--- src/rtl/digit_scan_ctrl_pkg.sv ---
// Shared state encodings and select-polarity helpers for the digit scan controller.
package digit_scan_ctrl_pkg;

    typedef enum logic [1:0] {
        ST_IDLE  = 2'd0,
        ST_BLANK = 2'd1,
        ST_ON    = 2'd2
    } scan_state_t;

    localparam int         NUM_DIGITS  = 8;
    localparam logic [7:0] SEL_IDLE_LO = 8'hFF;

    // Inactive select pattern for the given polarity (0 = active-low lines).
    function automatic logic [7:0] sel_idle(input logic opt);
        return opt ? ~SEL_IDLE_LO : SEL_IDLE_LO;
    endfunction

endpackage

--- src/rtl/digit_scan_ctrl_sel_decoder.sv ---
// 3->8 one-hot digit select decoder with selectable output polarity.
module scan_sel_decoder
    import digit_scan_ctrl_pkg::*;
(
    input  logic [2:0] i_idx,
    input  logic       i_opt,
    output logic [7:0] o_sel
);

    logic [7:0] onehot;

    // XOR with the idle pattern inverts the one-hot for active-low lines.
    always_comb begin
        onehot        = 8'h00;
        onehot[i_idx] = 1'b1;
        o_sel         = onehot ^ sel_idle(i_opt);
    end

endmodule

--- src/rtl/digit_scan_ctrl.sv ---
// 8-digit time-multiplexed display scan controller with segment RAM,
// per-slot blanking gap and registered outputs.
module digit_scan_ctrl
    import digit_scan_ctrl_pkg::*;
#(
    parameter int CLK_DIV   = 50000,
    parameter int BLANK_CYC = 16,
    parameter int SEG_W     = 8
) (
    input  logic             i_clk,
    input  logic             i_rst,
    input  logic             i_en,
    input  logic             i_opt,
    input  logic [7:0]       i_mask,
    input  logic             i_wr,
    input  logic [2:0]       i_waddr,
    input  logic [SEG_W-1:0] i_wdata,
    output logic [7:0]       o_sel,
    output logic [SEG_W-1:0] o_seg,
    output logic [2:0]       o_idx,
    output logic             o_frame
);

    localparam int               CNT_W      = (CLK_DIV > 1) ? $clog2(CLK_DIV) : 1;
    localparam logic [CNT_W-1:0] CNT_LAST   = CNT_W'(CLK_DIV - 1);
    localparam logic [CNT_W-1:0] BLANK_LAST = CNT_W'(BLANK_CYC - 1);
    localparam logic [CNT_W-1:0] CNT_ONE    = CNT_W'(1);

    scan_state_t      state_q, state_d;
    logic [CNT_W-1:0] cnt_q, cnt_d;
    logic [2:0]       idx_q, idx_d;
    logic [SEG_W-1:0] shadow_q, shadow_d;
    logic [SEG_W-1:0] mem_q [NUM_DIGITS];
    logic [SEG_W-1:0] mem_d [NUM_DIGITS];
    logic [7:0]       sel_q, sel_d;
    logic [SEG_W-1:0] seg_q, seg_d;
    logic [2:0]       oidx_q, oidx_d;
    logic             frame_q, frame_d;
    logic [7:0]       dec_sel;
    logic             show;

    scan_sel_decoder u_dec (
        .i_idx (idx_q),
        .i_opt (i_opt),
        .o_sel (dec_sel)
    );

    always_comb begin
        state_d  = state_q;
        cnt_d    = cnt_q;
        idx_d    = idx_q;
        shadow_d = shadow_q;
        case (state_q)
            ST_IDLE: begin
                cnt_d = '0;
                idx_d = '0;
                if (i_en) state_d = ST_BLANK;
            end
            ST_BLANK: begin
                if (!i_en) begin
                    state_d = ST_IDLE;
                    cnt_d   = '0;
                    idx_d   = '0;
                end else begin
                    cnt_d = cnt_q + CNT_ONE;
                    // Shadow reads the pre-write RAM contents on a colliding edge.
                    if (cnt_q == BLANK_LAST) begin
                        state_d  = ST_ON;
                        shadow_d = mem_q[idx_q];
                    end
                end
            end
            ST_ON: begin
                if (!i_en) begin
                    state_d = ST_IDLE;
                    cnt_d   = '0;
                    idx_d   = '0;
                end else if (cnt_q == CNT_LAST) begin
                    state_d = ST_BLANK;
                    cnt_d   = '0;
                    idx_d   = idx_q + 3'd1;
                end else begin
                    cnt_d = cnt_q + CNT_ONE;
                end
            end
            default: begin
                state_d = ST_IDLE;
                cnt_d   = '0;
                idx_d   = '0;
            end
        endcase
    end

    always_comb begin
        mem_d = mem_q;
        if (i_wr) mem_d[i_waddr] = i_wdata;
    end

    // Masked digits still run their full slot; only the outputs stay dark.
    always_comb begin
        show    = (state_q == ST_ON) && i_mask[idx_q];
        sel_d   = show ? dec_sel : sel_idle(i_opt);
        seg_d   = show ? shadow_q : '0;
        oidx_d  = idx_q;
        frame_d = (state_q == ST_ON) && (idx_q == 3'd7) && (cnt_q == CNT_LAST);
    end

    always_ff @(posedge i_clk) begin
        if (i_rst) begin
            state_q  <= ST_IDLE;
            cnt_q    <= '0;
            idx_q    <= '0;
            shadow_q <= '0;
            mem_q    <= '{default: '0};
            sel_q    <= sel_idle(i_opt);
            seg_q    <= '0;
            oidx_q   <= '0;
            frame_q  <= 1'b0;
        end else begin
            state_q  <= state_d;
            cnt_q    <= cnt_d;
            idx_q    <= idx_d;
            shadow_q <= shadow_d;
            mem_q    <= mem_d;
            sel_q    <= sel_d;
            seg_q    <= seg_d;
            oidx_q   <= oidx_d;
            frame_q  <= frame_d;
        end
    end

    assign o_sel   = sel_q;
    assign o_seg   = seg_q;
    assign o_idx   = oidx_q;
    assign o_frame = frame_q;

endmodule

--- config.mk ---
export PLATFORM = ihp-sg13g2
export DESIGN_NAME = digit_scan_ctrl
export DESIGN_NICKNAME = d
export VERILOG_FILES = /design/src/rtl/digit_scan_ctrl_pkg.sv /design/src/rtl/digit_scan_ctrl_sel_decoder.sv /design/src/rtl/digit_scan_ctrl.sv
export SDC_FILE = /design/constraint.sdc
export NUM_CORES = 1
export LEC_CHECK = 0
export BUFFER_PORTS_ARGS = -buffer_cell sg13g2_buf_1
export CORE_AREA = 24 24 160 163
export CTS_CLUSTER_SIZE = 4
export DETAILED_ROUTE_END_ITERATION = 12
export DIE_AREA = 0 0 184 187
export HOLD_SLACK_MARGIN = 0.05
export PLACE_DENSITY = 0.76
export SLEW_MARGIN = 20
export SYNTH_ARGS = -nofsm -noshare
export SYNTH_HDL_FRONTEND = slang
export SYNTH_SLANG_ARGS = --single-unit
export TNS_END_PERCENT = 1
--- constraint.sdc ---
create_clock -name i_clk -period 1.6 [get_ports i_clk]
set_input_delay 0.08 -clock i_clk [delete_from_list [all_inputs] [get_ports i_clk]]
set_output_delay 0.08 -clock i_clk [all_outputs]
set_load 0.1 [all_outputs]
=== Word-level counts from Yosys, hierarchy flattened ===
Index checks and enable logic that the tools add are counted.

* Register bits: 113
* Input port bits: 24
* Logic and storage cells: 73

* $add $sub $neg: 2
* Order comparisons: 5
* Eq/ne operators: 9
* Multiplexer cells: 27
* Bitwise gates (word level): 4
* Reduce and logical (&&, ||, !) cells: 10

{| class="wikitable"
|+ Operators by type and width
! cell !! number
|-
| 64-bit bitwise mux || 1
|-
| 16-bit 2-to-1 mux || 3
|-
| 8-bit 2-to-1 mux || 6
|-
| 16-bit case mux with 2 select lines || 1
|-
| 8-bit binary-select mux with 3-bit select || 1
|-
| 8-bit demux with 3-bit select || 1
|-
| 16-bit by 1-bit adder with 16-bit output, second input constant || 1
|-
| 16-bit equality test, second input constant || 1
|-
| 16-bit by 4-bit equality test with 1-bit output, second input constant || 1
|-
| 2-bit 2-to-1 mux || 5
|-
| 3-bit 2-to-1 mux || 3
|-
| 4-bit >= comparator, second input constant || 2
|-
| 3-bit NOT with 4-bit output || 2
|-
| 8-bit XOR || 1
|-
| 3-bit inequality test, second input constant || 2
|-
| 2-bit case mux with 3 select lines || 1
|-
| 3-bit case mux with 2 select lines || 1
|-
| 3-bit AND reduction || 2
|-
| 1-bit logical AND || 5
|-
| 3-bit by 4-bit < comparator with 1-bit output, second input constant || 1
|-
| 4-bit by 1-bit < comparator with 1-bit output, second input constant || 1
|-
| 2-bit inequality test, second input constant || 2
|-
| 3-bit by 1-bit adder with 3-bit output, second input constant || 1
|-
| 1-bit binary-select mux with 3-bit select || 1
|-
| other kinds (10) || 11
|}

=== Logic depth before layout (Yosys ltp) ===
Gate-level depths: netlist (run 1).

* Word-level depth: 7
* Gate-level depth with buffers: 9
* Gate-level depth less buffers: 5

=== Cells and area by module ===
Synthesis (run 1) repeated with hierarchy kept, for this count alone.

* Cell total of the unflattened synthesis: 565
* Area total of the unflattened synthesis: 10775.6 µm²

{| class="wikitable"
|+ By module, submodules not included
! module !! times used !! cells each !! area an instance (µm²) !! seq. area each (µm²)
|-
| digit_scan_ctrl || 1 || 546 || 10516.2 || 5535.7
|-
| scan_sel_decoder || 1 || 19 || 259.5 || 0.0
|}

=== Worst setup path after synthesis (run 1) ===
Ideal clock, no wire load.

* Kind: flip-flop to flip-flop
* From: register cnt_q[0]
* To: register shadow_q[0]
* Setup time: 0.129 ns
* Arrival: 1.000 ns
* Required time: 1.471 ns
* Path slack: 0.471 ns
* Cell stages (with the launch flop): 10
* Buffers on the path: 4
* Clock period less this slack: 1.129 ns
* Cell sequence: dfrbpq_1 > buf_8 > and4_1 > buf_8 > and3_1 > buf_8 > and3_1 > buf_4 > nor2_1 > nor3_1

* Word-level cells in the longest chain between the ends: 2

{| class="wikitable"
|+ Ends and longest elaborated chain
! what !! line !! RTL
|-
| from (decl) || digit_scan_ctrl.sv:30 || <nowiki>logic [CNT_W-1:0] cnt_q, cnt_d;</nowiki>
|-
| from (signal assigned) || digit_scan_ctrl.sv:121 || <nowiki>cnt_q <= cnt_d;</nowiki>
|-
| 16-bit by 4-bit equality test with 1-bit output || digit_scan_ctrl.sv:67 || <nowiki>if (cnt_q == BLANK_LAST) begin</nowiki>
|-
| 3-bit AND reduction (no line) || - ||
|-
| to (signal assigned) || digit_scan_ctrl.sv:123 || <nowiki>shadow_q <= shadow_d;</nowiki>
|-
| to (decl) || digit_scan_ctrl.sv:32 || <nowiki>logic [SEG_W-1:0] shadow_q, shadow_d;</nowiki>
|}

Every way passes these cells.
A chain may end at the register's enable or synchronous reset.

=== Worst setup path after layout (run 1) ===
* From: register cnt_q[0]
* To: register cnt_q[6]

* Word-level cells in the longest chain between the ends: 4
* Elaborated cells between the ends (all ways): 6
* Classes of those cells: add/sub: 1; eq/ne: 1; mux: 4

{| class="wikitable"
|+ Ends and longest elaborated chain
! what !! line !! RTL
|-
| 16-bit by 1-bit adder with 16-bit output / 16-bit equality test (equally long branches) || digit_scan_ctrl.sv:65, digit_scan_ctrl.sv:83, digit_scan_ctrl.sv:78 ||
|-
| 16-bit 2-to-1 mux || digit_scan_ctrl.sv:78 || <nowiki>end else if (cnt_q == CNT_LAST) begin</nowiki>
|-
| 16-bit 2-to-1 mux || digit_scan_ctrl.sv:74 || <nowiki>if (!i_en) begin</nowiki>
|-
| 16-bit case mux with 2 select lines (*) || digit_scan_ctrl.sv:53 || <nowiki>case (state_q)</nowiki>
|}

Every way passes the cells marked *; elsewhere a longest branch is shown, timed or not.

==> flow_metrics.tcl, run 1 <==
set metrics [dict create \
    status "finished with violations" \
    violations "fanout limit" \
    place_ws_ns 0.214 \
    synthTopCellsByArea "dfrbpq_1 (55%), nand2_1 (9.4%), a21oi_1 (5.9%)" \
    yosys.area_share.simple_pct 20.6 \
    nets 786 \
    drv_fanout 1 \
    taps 0 \
    chipHeight_um 187 \
    p_leak_nw 455 \
    num_vias 4373 \
    dr.pass1.iters 4 \
    drv_slew 0 \
    post_cts_resized 0 \
    holdCritPathClass "primary input to register" \
    synthMuxAreaShare_pct 9.08 \
    core_area_um2 18500 \
    diodes 0 \
    synth_compound_area_share_pct 7.39 \
    rrSetupSlack_ns 0.22 \
    cts_root_buf "buf_4" \
    grt_pass1_wl_mm 29.6 \
    synth_area_um2 10100 \
    grt_max_degree 17 \
    cp.required_ns 1.89 \
    synth_warnings 1 \
    grt_setup_unrepaired "false" \
    routed_wl_mm 18.6 \
    crit_fanout 7 \
    final_cell_area_um2 12200 \
    synth-seq-area-share_pct 54.8 \
    path_class "register to register" \
    clock_path_buffers 3 \
    cts_buffers 49 \
    critPathArrivalTime_ns 1.67 \
    io_pins 44 \
    overflow 0 \
    finalSetupViolCount 0 \
    fp-row-count 36 \
    post-route-min-period_ns 1.38 \
    areaGrowthSynthToFinish_pct 20.7 \
    worst_setup_path_start_kind "register" \
    cts_sinks 113 \
    slew_headroom_pct 77.6 \
    grt_usage_pct 7.61 \
    crit_end "cnt_q[6]" \
    grt_pass1_vias 4574 \
    path_clk_slew_ns 0.03 \
    wl_per_cell_um 24.0 \
    synth_xor_area_share_pct 3.31 \
    cap_violations 0 \
    syn_inst 556 \
    worstSetupEndpointType "register" \
    avgSynthCellArea_um2 18.2 \
    slowest_stage "o21ai_1" \
    r2r_cells 5 \
    cts_tree "done" \
    start_util_pct 54.6 \
    antenna_found_initial 0 \
    dpl.hpwl_mm 12.8 \
    synth_cell_types 34 \
    synth_comb_area_leader "simple AND/OR/NAND/NOR gates" \
    drc 0 \
    crit_chain "and4_1 > and3_1 > a21oi_2 > o21ai_1 > nor2_1" \
    max_slew.worst_pin.slew_ns 0.561 \
    drive_above_1_share_pct 7.74 \
    synth_top_area_share_pct 54.8 \
    gp_congestion 0.537 \
    post_drt_via_cell_ratio 5.64 \
    final_common_cell "nand2_1" \
    fmax_ghz 0.725 \
    placed_area_um2 11000 \
    synth_ff_type "dfrbpq_1" \
    setup-tns-final_ns 0 \
    clkLatencyLatePin_ns 0.43 \
    drtAntennaViolNets 0 \
    drtIter0Drc 143 \
    worst_ir_drop_vdd_mv 13.5 \
    r2r_end "cnt_q[6]" \
    yosysTopAreaCell "dfrbpq_1" \
    cts_hold_buf 15 \
    post-route-util_pct 65.9 \
    finalHoldViolations 0 \
    cp-startpoint "cnt_q[0]" \
    finalCritPeriodShare_pct 86.2 \
    chipWidth_um 184 \
    portBuffers 43 \
    max_stage_delay_ns 0.33 \
    r2r_start "cnt_q[0]" \
    final_cell_mix "nand2_1 (131), dfrbpq_1 (113), tiehi (113)" \
    skew_ns 0.0110 \
    yosys_register_bits 113 \
    die-area_um2 34400 \
    cts_max_level 5 \
    fill_cells 889 \
    post-cts-setup-buffers 0 \
    worst_slack_ns 0.220 \
    cellPowerDensity_nw_per_um2 535 \
]
how the worst min path moves through the flow:
stage                           start          to  cells after the start
after global routing       i_waddr[2]   mem_q[36]                      4
final                            i_wr   mem_q[14]                      5
after floorplan                  i_en  state_q[0]                      2
after CTS                        i_wr   mem_q[14]                      5
after global placement    shadow_q[2]    o_seg[2]                      1
after detailed placement  shadow_q[1]    o_seg[1]                      1
logic make-up after synthesis:
family / after synthesis
and+or+nand+nor: 254
DFF: 113
AOI/OAI and AO/OA: 79
buffers and inverters: 52
muxes: 34
xor gates and xnor gates: 23
other: 1
cells in the mapped netlist (all sizes together), types with 10 or more instances:
| cell type | count |
|---|---|
| nor3 | 12 |
| xor2 | 15 |
| nand2 | 131 |
| mux2 | 19 |
| nor2b | 17 |
| nand3 | 10 |
| a21oi | 68 |
| mux4 | 15 |
| and2 | 14 |
| buf | 44 |
| nor2 | 41 |
| dfrbpq | 113 |
area by class of cell:
cell class | count | area [um^2] | share of cell area, %
Clock buffer | 49 | 856 | 7.03
Clock inverter | 15 | 81.6 | 0.670
Inverter | 8 | 43.5 | 0.357
Sequential cell | 113 | 5540 | 45.4
Tie cell | 113 | 820 | 6.73
Timing Repair Buffer | 87 | 775 | 6.36
Multi-Input combinational cell | 390 | 4080 | 33.4
worst max-delay path: cells and delay by family (launching register included):
family,cells,cell delay (ns)
AOI/OAI and AO/OA,2,0.45
DFF,1,0.23
and+or+nand+nor,3,0.57
where the power goes:
group          total (mW)  switching, mW  internal (mW)
Combinational       0.239          0.163         0.0750
Sequential           3.88         0.0132           3.86
Clock                2.40          0.891           1.51
routing by layer:
layer | routed length (um) | part of all wire [%] | up-vias | track usage, %
Metal1 | - | - | 2281 | -
Metal2 | 9690 | 52 | 2015 | 19.1
Metal3 | 8450 | 45 | 77 | 12.0
Metal4 | 488 | 2.6 | 0 | 0.213
Metal5 | 0 | 0 | - | 0
registers in the layout (all words and copies together), names as in the netlist, 2 cells and up:
signal	count
idx_q	3
mem_q	64
state_q	2
cnt_q	16
shadow_q	8
o_idx	3
o_seg	8
o_sel	8
metrics by stage:
step           hold WS, ns  total power [mW]  instances
2_1_floorplan        0.166              4.07        668
3_3_place_gp         0.266              4.12        696
3_5_place_dp         0.265              4.13        696
4_1_cts             0.0658              6.54        775
5_1_grt             0.0803              6.74        775
6_report            0.0864              6.52        775
No activity file was read; power rests on OpenSTA's default activity.
==> run 2, diff against run 1 <==
- CORE_AREA: 24 24 160 163 -> 24 24 162 165
- DIE_AREA: 0 0 184 187 -> 0 0 186 189
- PLACE_DENSITY: 0.76 -> 0.78
- clock period: 1.6 -> 1.2 ns (I/O delays scaled with it)
==> flow_metrics.tcl, run 2 (same netlist as run 1, synthesis figures left out) <==
set metrics [dict create \
    post_drt_via_cell_ratio 5.54 \
    setup-tns-final_ns 0 \
    skew_ns 0.00777 \
    holdCritPathClass "primary input to register" \
    route.metal3.wl_mm 8.56 \
    reg.largest.list "mem_q: 64 flops, cnt_q: 16 flops" \
    final_common_cell "nand2_1" \
    grt_pass1_vias 4536 \
    violations "fanout limit" \
    post-route-min-period_ns 1.18 \
    final_cell_mix "nand2_1 (130), tiehi (113), dfrbpq_1 (109)" \
    cts_root_buf "buf_4" \
    fp-row-count 36 \
    crit_fanout 6 \
    r2r_start "cnt_q[9]" \
    portBuffers 43 \
    io_pins 44 \
    drv_fanout 1 \
    critPathArrivalTime_ns 1.49 \
    place_ws_ns 0.00139 \
    place_inst 719 \
    worst_ir_drop_vdd_mv 9.84 \
    cts_buffers 49 \
    drtAntennaViolNets 0 \
    overflow 0 \
    grt_usage_pct 7.42 \
    worstSetupEndpointType "register" \
    core_area_um2 18700 \
    gp_congestion 0.511 \
    worst_setup_path_start_kind "register" \
    min-delay-start "i_waddr[1]" \
    antenna_found_initial 0 \
    wl_metal2_mm 9.57 \
    dr.pass1.iters 4 \
    slew_headroom_pct 82.6 \
    path_clk_slew_ns 0.04 \
    cts_tree "done" \
    cts_sinks 113 \
    die-area_um2 35200 \
    cts_max_level 5 \
    fill_cells 885 \
    max_slew.worst_pin.slew_ns 0.435 \
    start_util_pct 53.8 \
    grt_pass1_wl_mm 29.9 \
    regMostFlops "mem_q" \
    areaGrowthSynthToFinish_pct 23.7 \
    taps 0 \
    finalSetupViolCount 0 \
    grt_setup_unrepaired "true" \
    routed.top_layer "Metal4" \
    drive_above_1_share_pct 9.73 \
    r2r_end "cnt_q[9]" \
    dpl.hpwl_mm 13.3 \
    num_vias 4446 \
    whs_path_depth 6 \
    p_leak_nw 461 \
    clock_path_buffers 3 \
    drc 0 \
    cap_violations 0 \
    diodes 0 \
    route.metal4.wl_um 701 \
    stdcell_count 802 \
    nets 813 \
    worstHoldEndpoint "mem_q[39]" \
    finalCritPeriodShare_pct 98.1 \
    fmax_ghz 0.849 \
    wl_per_cell_um 23.5 \
    r2r_cells 6 \
    path_class "register to register" \
    chipHeight_um 189 \
    drtIter0Drc 280 \
    routed_wl_mm 18.8 \
    chipWidth_um 186 \
    largest_reg_flops 64 \
    worst_slack_ns 0.0226 \
    grt_max_degree 17 \
    rrSetupSlack_ns 0.02 \
    clkLatencyLatePin_ns 0.43 \
    status "finished with violations" \
    finalHoldViolations 0 \
    drv_slew 0 \
    cp.required_ns 1.51 \
    cellPowerDensity_nw_per_um2 696 \
]
[run 2: area by class of cell]
| class | instances | area (um^2) | area share, % |
|---|---|---|---|
| Clock buffer | 49 | 856 | 6.86 |
| Clock inverter | 15 | 81.6 | 0.654 |
| Inverter | 8 | 43.5 | 0.349 |
| Multi-Input combinational cell | 390 | 4100 | 32.8 |
| Sequential cell | 113 | 5540 | 44.4 |
| Tie cell | 113 | 820 | 6.57 |
| Timing Repair Buffer | 114 | 1050 | 8.37 |
[run 2: layer usage]
layer	up-vias	GRT usage (%)
Metal1	2332	-
Metal2	2009	18.2
Metal3	105	12.1
Metal4	0	0.0250
Metal5	-	0
[run 2: stage by stage]
stage / cell area (um^2) / hold WS, ns / utilization [%] / power [mW]
3_5_place_dp: 11200 / 0.265 / 59.9 / 5.51
3_3_place_gp: 11200 / 0.256 / 59.9 / 5.50
6_report: 12500 / 0.0933 / 66.6 / 8.69
4_1_cts: 12400 / 0.0775 / 66.2 / 8.72
5_1_grt: 12500 / 0.0976 / 66.6 / 8.98
2_1_floorplan: 10900 / 0.146 / - / 5.43
[run 2: what timing repair did]
action / CTS / global route
hold buffers: 15 / 0
setup buffers: 0 / 4
resized for setup: 0 / 14
setup endpoints to repair: 0 / 28
hold endpoints to repair: 82 / 0
[run 2: power by group]
part / internal (mW) / switching (mW)
Clock: 2.01 / 1.19
Combinational: 0.104 / 0.217
Sequential: 5.15 / 0.0178
[run 2: how the worst max path moves through the flow]
stage / from / endpoint / slack, ns / cells after the start
global route: cnt_q[9] / cnt_q[8] / -0.05 / 6
global placement: idx_q[0] / shadow_q[1] / 0.03 / 6
floorplan: cnt_q[0] / shadow_q[0] / 0.07 / 9
CTS: idx_q[0] / shadow_q[1] / 0.0003 / 6
detailed placement: idx_q[0] / shadow_q[1] / 0.001 / 6
finish: cnt_q[9] / cnt_q[9] / 0.02 / 6
[run 2: worst max-delay path, cell delays in order (launching register included)]
cell and delay [ns]:
dfrbpq_1 0.23, and2_1 0.14, and4_1 0.25, a21oi_2 0.12
o21ai_1 0.13, buf_2 0.14, nor2_1 0.05
==> run 3, diff against run 2 <==
- CORE_AREA: 24 24 162 165 -> 24 24 167 170
- DIE_AREA: 0 0 186 189 -> 0 0 191 194
- PLACE_DENSITY: 0.78 -> 0.77
- SYNTH_HIERARCHICAL: default -> 1
==> flow_metrics.tcl, run 3 <==
set metrics [dict create \
    status "finished with violations" \
    violations "fanout limit" \
    grt_pass1_wl_mm 30.3 \
    post_drt_via_cell_ratio 5.70 \
    grt_usage_pct 7.10 \
    worstSetupEndpointType "register" \
    placed_area_um2 11800 \
    clock_path_buffers 3 \
    synth-seq-area-share_pct 51.4 \
    cts_buffers 49 \
    nets 806 \
    reg.largest.list "mem_q: 64 flops, cnt_q: 16 flops" \
    areaGrowthSynthToFinish_pct 26.0 \
    syn_inst 565 \
    critPathArrivalTime_ns 1.43 \
    core_area_um2 19900 \
    avgSynthCellArea_um2 19.1 \
    clkLatencyLatePin_ns 0.37 \
    drc 0 \
    regMostFlops "mem_q" \
    finalHoldViolations 0 \
    grt_setup_unrepaired "true" \
    worst_ir_drop_vdd_mv 25.7 \
    synth_warnings 4 \
    yosysTopAreaCell "dfrbpq_1" \
    cap_violations 0 \
    final_cell_mix "tiehi (113), dfrbpq_1 (111), nand2_1 (101)" \
    max_slew.worst_pin.slew_ns 0.438 \
    io_pins 44 \
    path_class "register to register" \
    cp.required_ns 1.45 \
    final_cell_area_um2 13600 \
    antenna_found_initial 0 \
    cts_tree "done" \
    cts_root_buf "buf_8" \
    cellPowerDensity_nw_per_um2 813 \
    p_leak_nw 489 \
    yosys-top-cells-count "dfrbpq_1 (113), nand2_1 (101), a21oi_1 (58)" \
    synth_top_area_share_pct 51.4 \
    finalSetupViolCount 0 \
    synthTopCellsByArea "dfrbpq_1 (51%), nand2_1 (6.8%), mux4_1 (6.4%)" \
    dpl.hpwl_mm 13.6 \
    chipHeight_um 194 \
    grt_pass1_vias 4739 \
    skew_ns 0.0127 \
    final_common_cell "tiehi" \
    num_vias 4533 \
    path_clk_slew_ns 0.02 \
    routed_wl_mm 18.9 \
    holdCritPathClass "primary input to register" \
    cts_sinks 113 \
    overflow 0 \
    worst_setup_path_start_kind "register" \
    drv_slew 0 \
    slew_headroom_pct 82.5 \
    drive_above_1_share_pct 13.2 \
    portBuffers 43 \
    drtAntennaViolNets 0 \
    crit_fanout 8 \
    grt_max_degree 17 \
    post-route-min-period_ns 1.18 \
    diodes 0 \
    die-area_um2 37100 \
    setup-tns-final_ns 0 \
    fp-row-count 37 \
    chipWidth_um 191 \
    fmax_ghz 0.847 \
    dr.pass1.iters 4 \
    gp_congestion 0.515 \
    synth_cell_types 38 \
    largest_reg_flops 64 \
    synth_area_um2 10800 \
    synth_ff_type "dfrbpq_1" \
    yosysMostFrequentCell "dfrbpq_1" \
    taps 0 \
    finalCritPeriodShare_pct 98.4 \
    drtIter0Drc 182 \
    start_util_pct 54.0 \
    wl_per_cell_um 23.8 \
    cts_max_level 5 \
    drv_fanout 1 \
    yosys_register_bits 113 \
]
==> run 3: cell count changes after synthesis, sizes merged, moves of 4 or more <==
cell	delta
xnor2	+4
mux2	+13
nor4	+14
and2	-4
nor3	+6
xor2	-5
nand2	-29
nor2	-20
buf	+7
o21ai	+7
==> run 3: per-layer routing <==
layer	wire length (um)	global-route usage [%]	vias to the layer above
Metal4	463	0.172	0
Metal3	7830	10.5	87
Metal5	0	0	-
Metal1	-	-	2388
Metal2	10600	18.7	2058
==> run 3: layout make-up <==
type	instances	area [um^2]
timing repair buffer	105	980
tie	113	820
multi-input combinational	389	4580
fill	914	6360
clock buffer	49	1500
inverter	11	72.6
sequential	113	5540
clock inverter	15	81.6
==> run 3: worst max-delay path, cell delays in order, from the launching register on <==
cell and delay, ns:
dfrbpq_1 0.21, buf_8 0.11, mux4_1 0.22, nand2_1 0.06, a21o_1 0.24, mux2_1 0.21
==> run 3: worst paths after layout <==
kind,start,endpoint,slack [ns],cells past startpoint
worst max-delay path,idx_q[0],o_sel[2],0.02,5
worst min-delay path,i_wr,mem_q[52],0.08,5
worst max register to register,idx_q[0],o_sel[2],0.02,5
worst min register to register,shadow_q[7],o_seg[7],0.28,1
==> run 3: what timing repair did <==
action                                  in CTS  in global routing
pin swaps                                    0                  4
setup buffers                                2                  1
gates resized for setup                      0                  8
endpoints found under the setup margin       1                 11
endpoints found under the hold margin       65                  0
hold buffers                                11                  0
==> run 3: stage by stage <==
stage	std cells	worst slack (ns)	total power [mW]	utilization, %	hold slack [ns]
finish	795	0.0194	11.0	68.1	0.0770
global route	795	-0.00465	11.4	68.1	0.0832
CTS	794	0.00395	11.1	67.9	0.0559
detailed placement	717	0.0258	5.54	58.9	0.274
global placement	717	0.0476	5.53	58.9	0.274
floorplan	677	0.0170	5.46	-	0.264
==> run 3: cells by family after synthesis <==
| logic type | after synthesis | share of synthesized area (%) |
|---|---|---|
| xor+xnor | 22 | 2.96 |
| compound gates | 84 | 7.66 |
| other cells | 1 | 0.0674 |
| simple gates | 233 | 20.0 |
| mux | 50 | 11.8 |
| flops | 113 | 51.4 |
| buf+inv | 62 | 6.21 |
==> run 3: report_power, final <==
group	switching [mW]	internal (mW)	total [mW]
Sequential	0.0185	5.17	5.19
Clock	1.53	3.98	5.51
Combinational	0.230	0.115	0.345
